This design was run with a modified .lib file in place of the original IHP SG13G2 PDK's. Gate delays, capacitances and power were changed (see the excerpt below), so these are not the results of the original IHP SG13G2. The PDK's .lef, .gds and wire RC files are unchanged.

## config.mk

```make
export PLATFORM = ihp-sg13g2
export DESIGN_NAME = i2s_sample_tx
export DESIGN_NICKNAME = d
export VERILOG_FILES = /design/src/rtl/audio_pkg.sv /design/src/rtl/bclk_gen.sv /design/src/rtl/i2s_sample_tx.sv
export SDC_FILE = /design/constraint.sdc
export NUM_CORES = 1
export LEC_CHECK = 0
export BUFFER_PORTS_ARGS = -buffer_cell sg13g2_buf_2
export CORE_UTILIZATION = 36
export DETAILED_ROUTE_END_ITERATION = 6
export GPL_TIMING_DRIVEN = 0
export LIB_FILES = /design/modified/sg13g2_stdcell_typ_1p20V_25C.lib
export PLACE_DENSITY = 0.59
export SETUP_SLACK_MARGIN = 0.4
export SYNTH_ARGS = -nofsm -noshare
export SYNTH_HDL_FRONTEND = slang
export SYNTH_SLANG_ARGS = --single-unit
```

## constraint.sdc

```tcl
create_clock -name clk -period 5.25 [get_ports clk]
set_input_delay 0.2625 -clock clk [delete_from_list [all_inputs] [get_ports clk]]
set_output_delay 0.2625 -clock clk [all_outputs]
set_load 0.01 [all_outputs]
```

## src/rtl/audio_pkg.sv

```systemverilog
// Shared constants and request-FSM encoding for the audio sample path.
package audio_pkg;

   localparam int SAMPLE_W   = 16;
   localparam int FRAME_BITS = 32;

   typedef enum logic [1:0] {
      REQ  = 2'd0,
      WAIT = 2'd1,
      HAVE = 2'd2
   } req_state_t;

endpackage

```

## src/rtl/bclk_gen.sv

```systemverilog
// Bit-clock divider: bclk = clk/(2*BCLK_DIV), plus a strobe marking the
// clk cycle in which bclk is about to fall.
module bclk_gen #(
   parameter int BCLK_DIV = 4
) (
   input  logic clk,
   input  logic reset,
   output logic bclk,
   output logic fall
);

   localparam int DW = $clog2(BCLK_DIV);
   localparam logic [DW-1:0] DIV_MAX = DW'(BCLK_DIV - 1);

   logic [DW-1:0] div_cnt;
   logic          tc;

   assign tc   = (div_cnt == DIV_MAX);
   assign fall = bclk & tc;

   always_ff @(posedge clk or posedge reset) begin
      if (reset) begin
         div_cnt <= '0;
         bclk    <= 1'b0;
      end else if (tc) begin
         div_cnt <= '0;
         bclk    <= ~bclk;
      end else begin
         div_cnt <= div_cnt + 1'b1;
      end
   end

endmodule

```

## src/rtl/i2s_sample_tx.sv

```systemverilog
// Requests one mono sample per frame and serialises it MSB-first on both
// channels of a left-justified stereo bus.
//
// state | meaning
// REQ   | issue a one-cycle generate_next, then wait
// WAIT  | request outstanding, capture sample_in on new_sample_ready
// HAVE  | fresh sample held, waiting for the next frame load
module i2s_sample_tx
   import audio_pkg::*;
#(
   parameter int BCLK_DIV = 4
) (
   input  logic                clk,
   input  logic                reset,
   input  logic [SAMPLE_W-1:0] sample_in,
   input  logic                new_sample_ready,
   input  logic                underrun_clr,
   output logic                generate_next,
   output logic                bclk,
   output logic                lrclk,
   output logic                sdata,
   output logic                underrun
);

   logic                  fall;
   logic                  load;
   logic                  capture;
   logic [4:0]            bit_cnt;
   logic [FRAME_BITS-1:0] shift;
   logic [SAMPLE_W-1:0]   hold;
   logic [SAMPLE_W-1:0]   last;
   logic                  valid;
   logic                  gen_nxt;
   req_state_t            state;
   req_state_t            state_nxt;

   bclk_gen #(.BCLK_DIV(BCLK_DIV)) u_bclk_gen (
      .clk   (clk),
      .reset (reset),
      .bclk  (bclk),
      .fall  (fall)
   );

   assign load    = fall && (bit_cnt == 5'd31);
   assign capture = (state == WAIT) && new_sample_ready;

   // Both are straight register taps, so lrclk and the new MSB move together.
   assign lrclk = bit_cnt[4];
   assign sdata = shift[FRAME_BITS-1];

   always_ff @(posedge clk or posedge reset) begin
      if (reset) begin
         bit_cnt <= '0;
         shift   <= '0;
         last    <= '0;
      end else if (fall) begin
         bit_cnt <= bit_cnt + 5'd1;
         if (load) begin
            if (valid) begin
               shift <= {hold, hold};
               last  <= hold;
            end else begin
               shift <= {last, last};
            end
         end else begin
            shift <= shift << 1;
         end
      end
   end

   // A strobe landing on the load cycle is captured for the following frame;
   // the load itself still sees the old valid and replays.
   always_ff @(posedge clk or posedge reset) begin
      if (reset) begin
         hold     <= '0;
         valid    <= 1'b0;
         underrun <= 1'b0;
      end else begin
         if (capture) begin
            hold  <= sample_in;
            valid <= 1'b1;
         end else if (load) begin
            valid <= 1'b0;
         end

         if (load && !valid) begin
            underrun <= 1'b1;
         end else if (underrun_clr) begin
            underrun <= 1'b0;
         end
      end
   end

   always_ff @(posedge clk or posedge reset) begin
      if (reset) begin
         state         <= REQ;
         generate_next <= 1'b0;
      end else begin
         state         <= state_nxt;
         generate_next <= gen_nxt;
      end
   end

   always_comb begin
      state_nxt = state;
      gen_nxt   = 1'b0;
      case (state)
         REQ: begin
            gen_nxt   = 1'b1;
            state_nxt = WAIT;
         end
         WAIT: begin
            if (new_sample_ready) begin
               state_nxt = HAVE;
            end
         end
         HAVE: begin
            if (load) begin
               state_nxt = REQ;
            end
         end
         default: state_nxt = REQ;
      endcase
   end

endmodule
```

## ihp-sg13g2_excerpts/config.mk

```make
# Excerpt of ihp-sg13g2/config.mk
# The design's config.mk overrides what is set with ?=.
export DONT_USE_CELLS += \
sg13g2_lgcp_1 \
sg13g2_sighold \
sg13g2_slgcp_1 \
sg13g2_dfrbp_2
export CORE_MARGIN ?= 17.5
export PLACE_DENSITY ?= 0.65
export MIN_ROUTING_LAYER    ?= Metal2
export MAX_ROUTING_LAYER    ?= Metal5
```

## ihp-sg13g2_excerpts/tech.lef

```lef
# Excerpt of ihp-sg13g2/lef/sg13g2_tech.lef
LAYER Metal1
  TYPE ROUTING ;
  DIRECTION HORIZONTAL ;
  PITCH 0.42 ;
  WIDTH 0.16 ;
END Metal1
LAYER Metal2
  TYPE ROUTING ;
  DIRECTION VERTICAL ;
  PITCH 0.48 ;
  WIDTH 0.20 ;
END Metal2
LAYER Metal3
  TYPE ROUTING ;
  DIRECTION HORIZONTAL ;
  PITCH 0.42 ;
  WIDTH 0.20 ;
END Metal3
LAYER Metal4
  TYPE ROUTING ;
  DIRECTION VERTICAL ;
  PITCH 0.48 ;
  WIDTH 0.20 ;
END Metal4
LAYER Metal5
  TYPE ROUTING ;
  DIRECTION HORIZONTAL ;
  PITCH 0.42 ;
  WIDTH 0.20 ;
END Metal5
# Excerpt of ihp-sg13g2/lef/sg13g2_stdcell.lef
SITE CoreSite
  CLASS CORE ;
  SIZE 0.48 BY 3.78 ;
END CoreSite
```

## ihp-sg13g2_excerpts/setRC.tcl

```tcl
# Excerpt of ihp-sg13g2/setRC.tcl
# Resistance in kohm and capacitance in pF, per um of wire. Final timing uses extracted values instead.
set_layer_rc -layer Metal2 -resistance 2.53519E-03 -capacitance 1.69121E-04
set_layer_rc -layer Metal3 -resistance 1.54329E-03 -capacitance 1.82832E-04
set_layer_rc -layer Metal4 -resistance 6.31424E-04 -capacitance 1.66454E-04
set_layer_rc -layer Metal5 -resistance 6.84051E-04 -capacitance 8.57431E-05
set_wire_rc -signal -resistance 2.07259E-03 -capacitance 1.73072E-04
set_wire_rc -clock -resistance 2.48603E-03 -capacitance 1.44812E-04
```

## ihp-sg13g2_excerpts/modified/cells.lib

```liberty
/* Modified .lib (not the original IHP SG13G2 values) */
/* An excerpt, not the whole library; the values are the modified ones that the flow read. It holds,
   for a selection of cell families, the type with the most instances after synthesis of run 1. It
   also covers part of the worst setup path after synthesis of run 1. Delay tables are given for
   some arcs of that path, cut to the rows and columns near its slews and loads. Of an arc's
   conditions, only those that set its delay on the path are kept. Further tables are examples, with
   their first few index points only. Other cells, attributes and tables are omitted. */
/* /design/modified/sg13g2_stdcell_typ_1p20V_25C.lib (modified) */
library (sg13g2_stdcell_typ_1p20V_25C) {
  delay_model : table_lookup;
  capacitive_load_unit (1,pf);
  leakage_power_unit : "1pW";
  time_unit : "1ns";
  voltage_unit : "1V";
  input_threshold_pct_fall : 50;
  input_threshold_pct_rise : 50;
  nom_voltage : 1.2;
  output_threshold_pct_fall : 50;
  output_threshold_pct_rise : 50;
  slew_lower_threshold_pct_fall : 20;
  slew_lower_threshold_pct_rise : 20;
  slew_upper_threshold_pct_fall : 80;
  slew_upper_threshold_pct_rise : 80;
  power_lut_template (POWER_7x7ds1) {
    variable_1 : input_transition_time;
    variable_2 : total_output_net_capacitance;
  }
  lu_table_template (TIMING_DELAY_7x7ds1) {
    variable_1 : input_net_transition;
    variable_2 : total_output_net_capacitance;
  }
  power_lut_template (passive_POWER_7x1ds1) {
    variable_1 : input_transition_time;
  }
  cell (sg13g2_a21o_1) {
    area : 12.7008;
    cell_leakage_power : 142.466;
    pin (X) {
      direction : "output";
      function : "((A1*A2)+B1)";
      timing () {
        related_pin : "A1";
        timing_sense : positive_unate;
        timing_type : combinational;
        cell_rise (TIMING_DELAY_7x7ds1) {
          index_1 ("0.0186, 0.0966, 0.174");
          index_2 ("0.001, 0.0234, 0.039");
          values ( \
            "0.0589612, 0.110566, 0.142695", \
            "0.0851494, 0.136845, 0.168959", \
            "0.103709, 0.156224, 0.188363" \
          );
        }
      }
    }
    pin (A1) {
      direction : "input";
      capacitance : 0.00266323;
    }
    pin (A2) {
      direction : "input";
      capacitance : 0.00275119;
    }
    pin (B1) {
      direction : "input";
      capacitance : 0.002579;
    }
  }
  cell (sg13g2_and3_1) {
    area : 12.7008;
    pin (X) {
      direction : "output";
      function : "(A*B*C)";
      timing () {
        related_pin : "C";
        timing_sense : positive_unate;
        timing_type : combinational;
        cell_rise (TIMING_DELAY_7x7ds1) {
          index_1 ("0.0186, 0.0966");
          index_2 ("0.001, 0.0234");
          values ( \
            "0.0988474, 0.171191", \
            "0.12672, 0.199691" \
          );
        }
      }
    }
    pin (A) {
      direction : "input";
      capacitance : 0.00200322;
    }
    pin (B) {
      direction : "input";
      capacitance : 0.00198638;
    }
    pin (C) {
      direction : "input";
      capacitance : 0.00199276;
    }
  }
  cell (sg13g2_and4_1) {
    area : 14.5152;
    cell_leakage_power : 180.772;
    pin (X) {
      direction : "output";
      function : "(A*B*C*D)";
    }
    pin (A) {
      direction : "input";
      capacitance : 0.00187212;
    }
    pin (B) {
      direction : "input";
      capacitance : 0.00197167;
    }
    pin (C) {
      direction : "input";
      capacitance : 0.00196804;
    }
    pin (D) {
      direction : "input";
      capacitance : 0.00197433;
    }
  }
  cell (sg13g2_buf_1) {
    area : 7.2576;
    cell_leakage_power : 124.658;
    pin (X) {
      direction : "output";
      function : "A";
    }
    pin (A) {
      direction : "input";
      capacitance : 0.00226339;
    }
  }
  cell (sg13g2_buf_16) {
    area : 45.36;
    pin (X) {
      direction : "output";
      function : "A";
      timing () {
        related_pin : "A";
        timing_sense : positive_unate;
        timing_type : combinational;
        cell_fall (TIMING_DELAY_7x7ds1) {
          index_1 ("0.0186, 0.0966, 0.174");
          index_2 ("0.001, 0.3744");
          values ( \
            "0.0637541, 0.130856", \
            "0.101159, 0.169567", \
            "0.125993, 0.196464" \
          );
        }
      }
    }
    pin (A) {
      direction : "input";
      capacitance : 0.0170499;
    }
  }
  cell (sg13g2_buf_2) {
    area : 9.072;
    pin (X) {
      direction : "output";
      function : "A";
      timing () {
        related_pin : "A";
        timing_sense : positive_unate;
        timing_type : combinational;
        cell_rise (TIMING_DELAY_7x7ds1) {
          index_1 ("0.0186, 0.0966");
          index_2 ("0.001, 0.0468");
          values ( \
            "0.056629, 0.127464", \
            "0.0944435, 0.16637" \
          );
        }
      }
    }
    pin (A) {
      direction : "input";
      capacitance : 0.00261926;
    }
  }
  cell (sg13g2_buf_4) {
    area : 14.5152;
    pin (X) {
      direction : "output";
      function : "A";
      timing () {
        related_pin : "A";
        timing_sense : positive_unate;
        timing_type : combinational;
        cell_fall (TIMING_DELAY_7x7ds1) {
          index_1 ("0.0966, 0.174");
          index_2 ("0.001, 0.0936, 0.156");
          values ( \
            "0.100844, 0.166706, 0.202631", \
            "0.12577, 0.193739, 0.229633" \
          );
        }
      }
    }
    pin (A) {
      direction : "input";
      capacitance : 0.00370215;
    }
  }
  cell (sg13g2_dfrbpq_1) {
    area : 48.9888;
    cell_leakage_power : 786.195;
    pin (Q) {
      direction : "output";
      function : "IQ";
      timing () {
        related_pin : "CLK";
        timing_sense : non_unate;
        timing_type : rising_edge;
        cell_rise (TIMING_DELAY_7x7ds1) {
          index_1 ("0.0186, 0.0966, 0.174");
          index_2 ("0.001, 0.0234, 0.039");
          values ( \
            "0.193827, 0.274729, 0.328441", \
            "0.240415, 0.32203, 0.375886", \
            "0.272244, 0.35371, 0.407552" \
          );
        }
      }
    }
    pin (CLK) {
      direction : "input";
      capacitance : 0.00235423;
      internal_power () {
        rise_power (passive_POWER_7x1ds1) {
          index_1 ("0.0186, 0.0966");
          values ( \
            "0.0107154, 0.0103407" \
          );
        }
      }
    }
    pin (D) {
      direction : "input";
      capacitance : 0.00120668;
    }
    pin (RESET_B) {
      direction : "input";
      capacitance : 0.00432366;
    }
    ff (IQ,IQN) {
      clear : "RESET_B'";
      clocked_on : "CLK";
      next_state : "D";
    }
  }
  cell (sg13g2_inv_1) {
    area : 5.4432;
    cell_leakage_power : 54.1828;
    pin (Y) {
      direction : "output";
      function : "!(A)";
      timing () {
        related_pin : "A";
        timing_sense : negative_unate;
        timing_type : combinational;
        cell_rise (TIMING_DELAY_7x7ds1) {
          index_1 ("0.0186, 0.0966, 0.174");
          index_2 ("0.001, 0.0234");
          values ( \
            "0.0259115, 0.10697", \
            "0.0501901, 0.160498", \
            "0.0623187, 0.202898" \
          );
        }
      }
    }
    pin (A) {
      direction : "input";
      capacitance : 0.00240866;
    }
  }
  cell (sg13g2_mux2_1) {
    area : 18.144;
    cell_leakage_power : 234.022;
    pin (X) {
      direction : "output";
      function : "(!S*A0)+(S*A1)";
      timing () {
        related_pin : "S";
        timing_sense : negative_unate;
        timing_type : combinational;
        when : "(A0 * !A1)";
        cell_rise (TIMING_DELAY_7x7ds1) {
          index_1 ("0.0186, 0.0966");
          index_2 ("0.001, 0.0234, 0.039");
          values ( \
            "0.145608, 0.232853, 0.287894", \
            "0.187567, 0.274943, 0.330002" \
          );
        }
      }
      internal_power () {
        related_pin : "S";
        rise_power (POWER_7x7ds1) {
          index_1 ("0.0186, 0.0966");
          index_2 ("0.001, 0.0234, 0.039");
          values ( \
            "0.00671681, 0.00699845, 0.0070188", \
            "0.00664922, 0.00691658, 0.0069598" \
          );
        }
      }
    }
    pin (A0) {
      direction : "input";
      capacitance : 0.00297519;
    }
    pin (A1) {
      direction : "input";
      capacitance : 0.00308653;
    }
    pin (S) {
      direction : "input";
      capacitance : 0.00540383;
    }
  }
  cell (sg13g2_nand4_1) {
    area : 10.8864;
    cell_leakage_power : 98.8975;
    pin (Y) {
      direction : "output";
      function : "!(A*B*C*D)";
      timing () {
        related_pin : "C";
        timing_sense : negative_unate;
        timing_type : combinational;
        cell_fall (TIMING_DELAY_7x7ds1) {
          index_1 ("0.0186, 0.0966");
          index_2 ("0.001, 0.0234");
          values ( \
            "0.0966114, 0.313679", \
            "0.127905, 0.350264" \
          );
        }
      }
      internal_power () {
        related_pin : "D";
        rise_power (POWER_7x7ds1) {
          index_1 ("0.0186, 0.0966");
          index_2 ("0.001, 0.0234, 0.039");
          values ( \
            "0.00237342, 0.00233529, 0.00233257", \
            "0.0021678, 0.00225069, 0.00219884" \
          );
        }
      }
    }
    pin (A) {
      direction : "input";
      capacitance : 0.0027849;
    }
    pin (B) {
      direction : "input";
      capacitance : 0.00292003;
    }
    pin (C) {
      direction : "input";
      capacitance : 0.0029382;
    }
    pin (D) {
      direction : "input";
      capacitance : 0.00290936;
    }
  }
  cell (sg13g2_nor2_1) {
    area : 7.2576;
    cell_leakage_power : 124.385;
    pin (Y) {
      direction : "output";
      function : "!(A+B)";
      timing () {
        related_pin : "A";
        timing_sense : negative_unate;
        timing_type : combinational;
        cell_rise (TIMING_DELAY_7x7ds1) {
          index_1 ("0.0186, 0.0966");
          index_2 ("0.001, 0.0234");
          values ( \
            "0.0536933, 0.221334", \
            "0.0839816, 0.261171" \
          );
        }
      }
    }
    pin (A) {
      direction : "input";
      capacitance : 0.00270621;
    }
    pin (B) {
      direction : "input";
      capacitance : 0.00259796;
    }
  }
  cell (sg13g2_o21ai_1) {
    area : 9.072;
    cell_leakage_power : 205.157;
    pin (Y) {
      direction : "output";
      function : "!((A1+A2)*B1)";
      timing () {
        related_pin : "A1";
        timing_sense : negative_unate;
        timing_type : combinational;
        cell_rise (TIMING_DELAY_7x7ds1) {
          index_1 ("0.0186, 0.0966");
          index_2 ("0.001, 0.0234, 0.039");
          values ( \
            "0.0741941, 0.248226, 0.367392", \
            "0.105837, 0.284196, 0.403676" \
          );
        }
      }
    }
    pin (A1) {
      direction : "input";
      capacitance : 0.00252866;
    }
    pin (A2) {
      direction : "input";
      capacitance : 0.00250545;
    }
    pin (B1) {
      direction : "input";
      capacitance : 0.00240722;
    }
  }
  cell (sg13g2_xnor2_1) {
    area : 14.5152;
    cell_leakage_power : 286.307;
    pin (Y) {
      direction : "output";
      function : "!(A^B)";
      timing () {
        related_pin : "A";
        timing_sense : non_unate;
        timing_type : combinational;
        cell_rise (TIMING_DELAY_7x7ds1) {
          index_1 ("0.0186, 0.0966, 0.174");
          index_2 ("0.001, 0.0234, 0.039");
          values ( \
            "0.0669072, 0.22929, 0.339907", \
            "0.100783, 0.268857, 0.379921", \
            "0.121828, 0.303031, 0.415055" \
          );
        }
      }
    }
    pin (A) {
      direction : "input";
      capacitance : 0.00590288;
    }
    pin (B) {
      direction : "input";
      capacitance : 0.00534273;
    }
  }
}
```

(results with the modified .lib)
Use of the excerpt's cells after synthesis of run 1
instances and area
  cell type        count  area of all instances (µm²)
  dfrbpq_1         77     3772.1
  nand4_1          50     544.3
  mux2_1           48     870.9
  a21o_1           33     419.1
  buf_1            25     181.4
  xnor2_1          6      87.1
  buf_2            6      54.4
  inv_1            3      16.3
  buf_4            2      29.0
  o21ai_1          2      18.1
  nor2_1           2      14.5
  buf_16           1      45.4
  and4_1           1      14.5
  and3_1           1      12.7
  other types (8)  76     676.8
  total            333    6756.8

Cell delays on the worst setup path before layout of run 1
OpenSTA, ideal clock, no wires.

launch
  path kind = register to register
  launch clock arrival = 0.0000 ns

arcs
  cell type  arc       edges         slew at the input (ns)  fanout  output load (pF)  arc delay (ns)
  dfrbpq_1   CLK -> Q  rise -> rise  0.0000                  2       0.0187            0.2465
  buf_8      A -> X    rise -> rise  0.1056                  7       0.0180            0.1043
  and3_1     C -> X    rise -> rise  0.0269                  1       0.0027            0.1072
  buf_2      A -> X    rise -> rise  0.0298                  5       0.0141            0.0823
  nand4_1    C -> Y    rise -> fall  0.0412                  1       0.0036            0.1305
  buf_4      A -> X    fall -> fall  0.1013                  7       0.0489            0.1365
  buf_16     A -> X    fall -> fall  0.0536                  10      0.0535            0.0901
  mux2_1     S -> X    fall -> rise  0.0273                  1       0.0012            0.1511

at the end point
  arrival = 1.0485 ns
  required time = 5.1013 ns
  slack = 4.0528 ns

(results with the modified .lib)
==> results of run 1 <==
[cells in the mapped netlist, drive strengths merged]
| library cell | count | share of area (%) |
|---|---|---|
| a21o | 33 | 6.2 |
| a21oi | 1 | 0.13 |
| and2 | 1 | 0.13 |
| and3 | 1 | 0.19 |
| and4 | 1 | 0.21 |
| buf | 37 | 5.6 |
| dfrbpq | 77 | 56 |
| inv | 3 | 0.24 |
| mux2 | 48 | 13 |
| nand2 | 34 | 3.7 |
| nand2b | 1 | 0.13 |
| nand3 | 34 | 4.6 |
| nand4 | 50 | 8.1 |
| nor2 | 2 | 0.21 |
| nor2b | 1 | 0.13 |
| o21ai | 2 | 0.27 |
| xnor2 | 6 | 1.3 |
| xor2 | 1 | 0.21 |
[critical path, cell delays in order (launching register included)]
cell and delay (ps):
dfrbpq_1 220, buf_4 100, buf_1 230, buf_2 160, buf_1 240, mux2_1 210, nand4_1 260, nand3_1 120
[flip-flops by register name, summed over array words and instances, names as in the netlist]
register	flops
u_bclk_gen.bclk	1
valid	1
underrun	1
hold	16
generate_next	1
u_bclk_gen.div_cnt	2
state	2
bit_cnt	5
last	16
shift	32
[routing by layer]
layer	vias to the layer above	global-route usage [%]
Metal1	1448	-
Metal5	-	0
Metal4	3	0.07669
Metal2	1326	15.14
Metal3	90	10.08
[layout make-up]
type / instances / area share (%)
Timing Repair Buffer: 66 / 6.797
Buffer: 37 / 4.956
Inverter: 3 / 0.2124
Clock buffer: 17 / 5.098
Multi-Input combinational cell: 216 / 33.66
Sequential cell: 77 / 49.07
Clock inverter: 3 / 0.2124
[kinds of logic after synthesis]
| kind of cell | share of synthesized area [%] |
|---|---|
| AO/OA/AOI/OAI | 6.606 |
| AND/OR/NAND/NOR | 17.29 |
| XOR/XNOR | 1.504 |
| flip-flops | 55.83 |
| multiplexers | 12.89 |
| buffers and inverters | 5.881 |
[metrics by stage]
step	power, W	cells
3_3_place_gp	0.001004	357
4_1_cts	0.001287	419
6_report	0.001276	419
2_1_floorplan	0.0009734	333
5_1_grt	0.001329	419
3_5_place_dp	0.001008	399
[power groups by stage]
stage | registers (W) | logic (W) | clock network, W
2_1_floorplan | 0.000895 | 0.0000782 | 0
3_3_place_gp | 0.000908 | 0.0000957 | 0
3_5_place_dp | 0.000906 | 0.000102 | 0
4_1_cts | 0.000899 | 0.000101 | 0.000287
5_1_grt | 0.000905 | 0.000111 | 0.000312
6_report | 0.000897 | 0.0000990 | 0.000280
[worst paths after layout]
check                                startpoint               endpoint  slack [ps]  cells after the start
max                           valid$_DFFE_PP0P_  shift[29]$_DFFE_PP0P_        3550                      7
min                            new_sample_ready   state[0]$_DFFE_PP0P_          70                      2
max reg2reg                   valid$_DFFE_PP0P_  shift[29]$_DFFE_PP0P_        3550                      7
min reg2reg                state[1]$_DFFE_PP0P_   state[0]$_DFFE_PP0P_         330                      1
max in group asynchronous                 reset   shift[3]$_DFFE_PP0P_        4300                      5
min in group asynchronous                 reset  shift[30]$_DFFE_PP0P_         390                      3
==> flow_summary.ini, run 1 <==
[sta]
tightest_slew_ps = 261.6
finalMaxSlewViolations = 0
finClkSkew_ps = 2.573
setup_violations = 0
setup-tns-final_ps = 0
hold_viol = 0
fin_crit_ps = 1698
max_slew_margin_pct = 89.57
whs_ps = 66.51
fmax_mhz = 589.0
worst_slack_ps = 3552
rsz0062_at_grt = false
finalCritPeriodShare_pct = 32.34
drv_fanout = 1

[power]
power.internal_w = 0.001060
pwr-share-comb_pct = 7.8
p_per_area_nw_per_um2 = 166.0
p_switching_w = 0.0002157
power.leakage_nw = 801.2
power_frac_seq_pct = 70.3
swShare_pct = 16.90
clockPowerShare_pct = 22.0
vdd_ir_drop_max_mv = 1.776

[cts]
h-tree-depth = 4
clk_latency_ps = 340
ctsRootBufferMaster = buf_4
cts_tree = built
clockBufferDepth = 2
cts_hold_buf = 0
cts_sinks = 77
post-cts-setup-buffer-count = 0
cts_buffers = 17
cts.clk_slew.worst_paths_ps = 30
post_cts_resized = 0

[drt]
viasPerCell = 6.842
wl_per_cell_um = 30.10
highest_layer = Metal5
drt_wl_total_mm = 12.61
metal2Wirelength_mm = 5.929
ant_nets = 0
metal4RoutedLength_um = 870
first_iter_violations = 130
dr_wl_metal3_mm = 5.790
drc = 0
first_pass_iters = 4
vias = 2867

[final_layout]
drive_gt1_share_pct = 12.65
regArea_um2 = 3772
final_cell_mix = dfrbpq_1 (77), buf_1 (67), nand4_1 (50), mux2_1 (48)
final_nets = 438
fin_area_um2 = 7688
final_common_cell = dfrbpq_1
multi_input_area_um2 = 2587
antenna_cells = 0
fillers = 1089
area_growth_pct = 13.78
postLayoutCoreUtil_pct = 42.63

[floorplan]
core_area_um2 = 18040
n_tap_cell = 0
die_h_um = 172
ios = 25
initial_utilization_pct = 37.46
die_area_um2 = 29580
rows = 35
die_w_um = 172

[global_route]
grt_pass1_wl_mm = 19.92
grt_pass1_vias = 3045
antenna_found_initial = 0
grt_max_degree = 17
grt_usage_pct = 6.196
overflow = 0

[placed_design]
gp_congestion = 0.4835
port_buffers = 24
post-place-ws_ps = 3536
placed_cell_area_um2 = 7279
hpwlAfterDp_mm = 9.645

[worst_setup_path]
cp.required_ps = 5420
worstSetupPathType = reg2reg
end_kind = flop
cp-start-kind = flop
worstPathArrival_ps = 1870
worst-path-max-fanout = 8

[logic_synthesis]
ys_types = 22
ys_seq_elements = 77
synth_area_per_cell_um2 = 20.29
synthCells = 333
synth.cell_area_um2 = 6757
syn-num-nets = 353
ys_seq_area_share_pct = 55.83
yosysWarnings = 1

[run_status]
status = finished with violations
violations = max-fanout violations

[worst_hold_path]
hold_class = in2reg

[flow_run]
drv_cap = 0
No activity file was read; power rests on OpenSTA's default activity.
==> run 2, diff against run 1 <==
==> constraint.sdc (replaced) <==
create_clock -name clk -period 1.7 [get_ports clk]
set_input_delay 0.085 -clock clk [delete_from_list [all_inputs] [get_ports clk]]
set_output_delay 0.085 -clock clk [all_outputs]
set_load 0.01 [all_outputs]
(results with the modified .lib)
==> run 2 against run 1 <==
The run still ends with max-fanout violations unresolved. Setup slack got worse by 3100 ps. Total power rose to 3.1 times the previous value. Highest routed layer is now Metal4. Critical path depth increased by 2. Register-to-register slack got worse by 3100 ps. Clock-buffer cell count unchanged. Sequential share of layout area shrank 4.5 points. Critical path type unchanged. Sequential power rose to 3.1 times the previous value. Critical endpoint is now shift[25]$_DFFE_PP0P_. Global-route usage increased by 0.28 points. Clock power grew to 3.1 times the previous value.
==> flow_summary.ini, run 2 (synthesized netlist as in run 1, its figures left out) <==
[sta]
tightest_slew_ps = 226.6
fin_crit_ps = 1265
setup_violations = 0
setup-tns-final_ps = 0
drv_fanout = 1
hold_viol = 0
rsz0062_at_grt = true
finalCritPeriodShare_pct = 74.39
fmax_mhz = 790.7
finalMaxSlewViolations = 0
whs_ps = 167.3
max_slew_margin_pct = 90.96
finClkSkew_ps = 8.518

[floorplan]
die_w_um = 172
n_tap_cell = 0
die_h_um = 172
ios = 25
die_area_um2 = 29580
core_area_um2 = 18040
initial_utilization_pct = 37.46
rows = 35

[drt]
first_pass_iters = 4
metal4RoutedLength_mm = 1.069
dr_wl_metal3_mm = 5.905
metal2Wirelength_mm = 6.508
drc = 0
drt_wl_total_mm = 13.48
vias = 2988
viasPerCell = 6.524
ant_nets = 0
first_iter_violations = 199
wl_per_cell_um = 29.44

[placed_design]
port_buffers = 24
gp_congestion = 0.4844
hpwlAfterDp_mm = 9.608
dp.cells = 400

[final_layout]
antenna_cells = 0
top_regs = shift: 32 flops, hold: 16 flops, last: 16 flops
drive_gt1_share_pct = 21.18
area_growth_pct = 25.56
final_common_cell = dfrbpq_1
fillers = 1030
largest_reg_flops = 32
final_cell_mix = dfrbpq_1 (71), buf_1 (52), nand4_1 (50), buf_2 (48), mux2_1 (48)
instances_no_fill = 458
regMostFlops = shift
final_nets = 477
postLayoutCoreUtil_pct = 47.04

[global_route]
grt_pass1_wl_mm = 21.54
antenna_found_initial = 0
grt_max_degree = 17
grt_usage_pct = 6.480
grt_pass1_vias = 3179
overflow = 0

[worst_setup_path]
worstPathArrival_ps = 1450
reg2reg_depth = 9
reg2reg_to = shift[25]$_DFFE_PP0P_
worstSetupStartpoint = u_bclk_gen.div_cnt[0]$_DFF_PP0_
worstSetupPathType = reg2reg
reg2reg_from = u_bclk_gen.div_cnt[0]$_DFF_PP0_
cp.required_ps = 1880
end_kind = flop
r2r_slack_ps = 440
cp-start-kind = flop
worst-path-max-fanout = 8
cp-endpoint = shift[25]$_DFFE_PP0P_

[power]
power.leakage_nw = 771.1
vdd_ir_drop_max_mv = 4.411
p_per_area_nw_per_um2 = 471.5

[cts]
h-tree-depth = 4
cts_buffers = 17
clk_latency_ps = 340
clockBufferDepth = 2
ctsRootBufferMaster = buf_4
cts.clk_slew.worst_paths_ps = 30
cts_tree = built
cts_sinks = 77

[run_status]
status = finished with violations
violations = max-fanout violations

[flow_run]
drv_cap = 0

[worst_hold_path]
hold_class = in2async
-- run 2: changes by cell type in the layout (fill, tap and decap cells not counted), sizes merged --
cell and change:
dlygate4sd3 +18, buf +21
-- run 2: through the flow --
step | cell area, um2 | setup WS [ps] | power (W)
5_1_grt | 8484 | 375.9 | 0.004151
4_1_cts | 8279 | 402.9 | 0.004006
6_report | 8484 | 435.3 | 0.004001
2_1_floorplan | 6759 | 502.8 | 0.003001
3_3_place_gp | 6976 | 159.0 | 0.003092
3_5_place_dp | 7288 | 18.71 | 0.003111
-- run 2: worst min path at each step --
| stage | depth (start not counted) | slack [ps] | endpoint | from |
|---|---|---|---|---|
| 4_1_cts | 3 | 180 | shift[31]$_DFFE_PP0P_ | reset |
| 5_1_grt | 3 | 190 | shift[31]$_DFFE_PP0P_ | reset |
| 3_5_place_dp | 2 | 230 | state[0]$_DFFE_PP0P_ | new_sample_ready |
| 3_3_place_gp | 2 | 220 | state[0]$_DFFE_PP0P_ | new_sample_ready |
| 6_report | 3 | 170 | shift[31]$_DFFE_PP0P_ | reset |
| 2_1_floorplan | 1 | 160 | state[0]$_DFFE_PP0P_ | new_sample_ready |
-- run 2: final cells by class --
cell class                      instances  area, um2  share of cell area, %
Inverter                                3      18.14                 0.2139
Buffer                                 37      448.2                  5.282
Clock buffer                           17      391.9                  4.619
Sequential cell                        77       3783                  44.59
Multi-Input combinational cell        216       2591                  30.54
Timing Repair Buffer                  105       1236                  14.56
Clock inverter                          3      16.33                 0.1925
-- run 2: worst max-delay path: stages, from the launching register on --
cell and delay [ps]:
dfrbpq_1 230, buf_8 80, buf_16 70, and3_1 120, buf_8 80, buf_2 110
buf_8 100, nand4_1 130, buf_2 120, nand3_1 70
-- run 2: routing by layer --
layer	global-route usage (%)	vias to the layer above	share of wire [%]
Metal5	0	-	0
Metal4	0.4908	0	7.9
Metal3	10.06	121	44
Metal2	16.04	1345	48
Metal1	-	1522	-
-- run 2: repair_timing --
| action | in CTS | in global routing |
|---|---|---|
| pin swaps | 13 | 8 |
| gates resized for setup | 40 | 22 |
| endpoints found under the setup margin | 59 | 50 |
| hold buffers | 18 | 0 |
| endpoints found under the hold margin | 18 | 0 |
| setup buffers | 13 | 7 |
-- run 2: power breakdown --
| group | total (W) | switching [W] | internal, W |
|---|---|---|---|
| registers | 0.00278 | 0.000115 | 0.00266 |
| logic | 0.000346 | 0.000138 | 0.000208 |
| clock network | 0.000877 | 0.000448 | 0.000429 |
| total | 0.00400 | 0.000701 | 0.00330 |
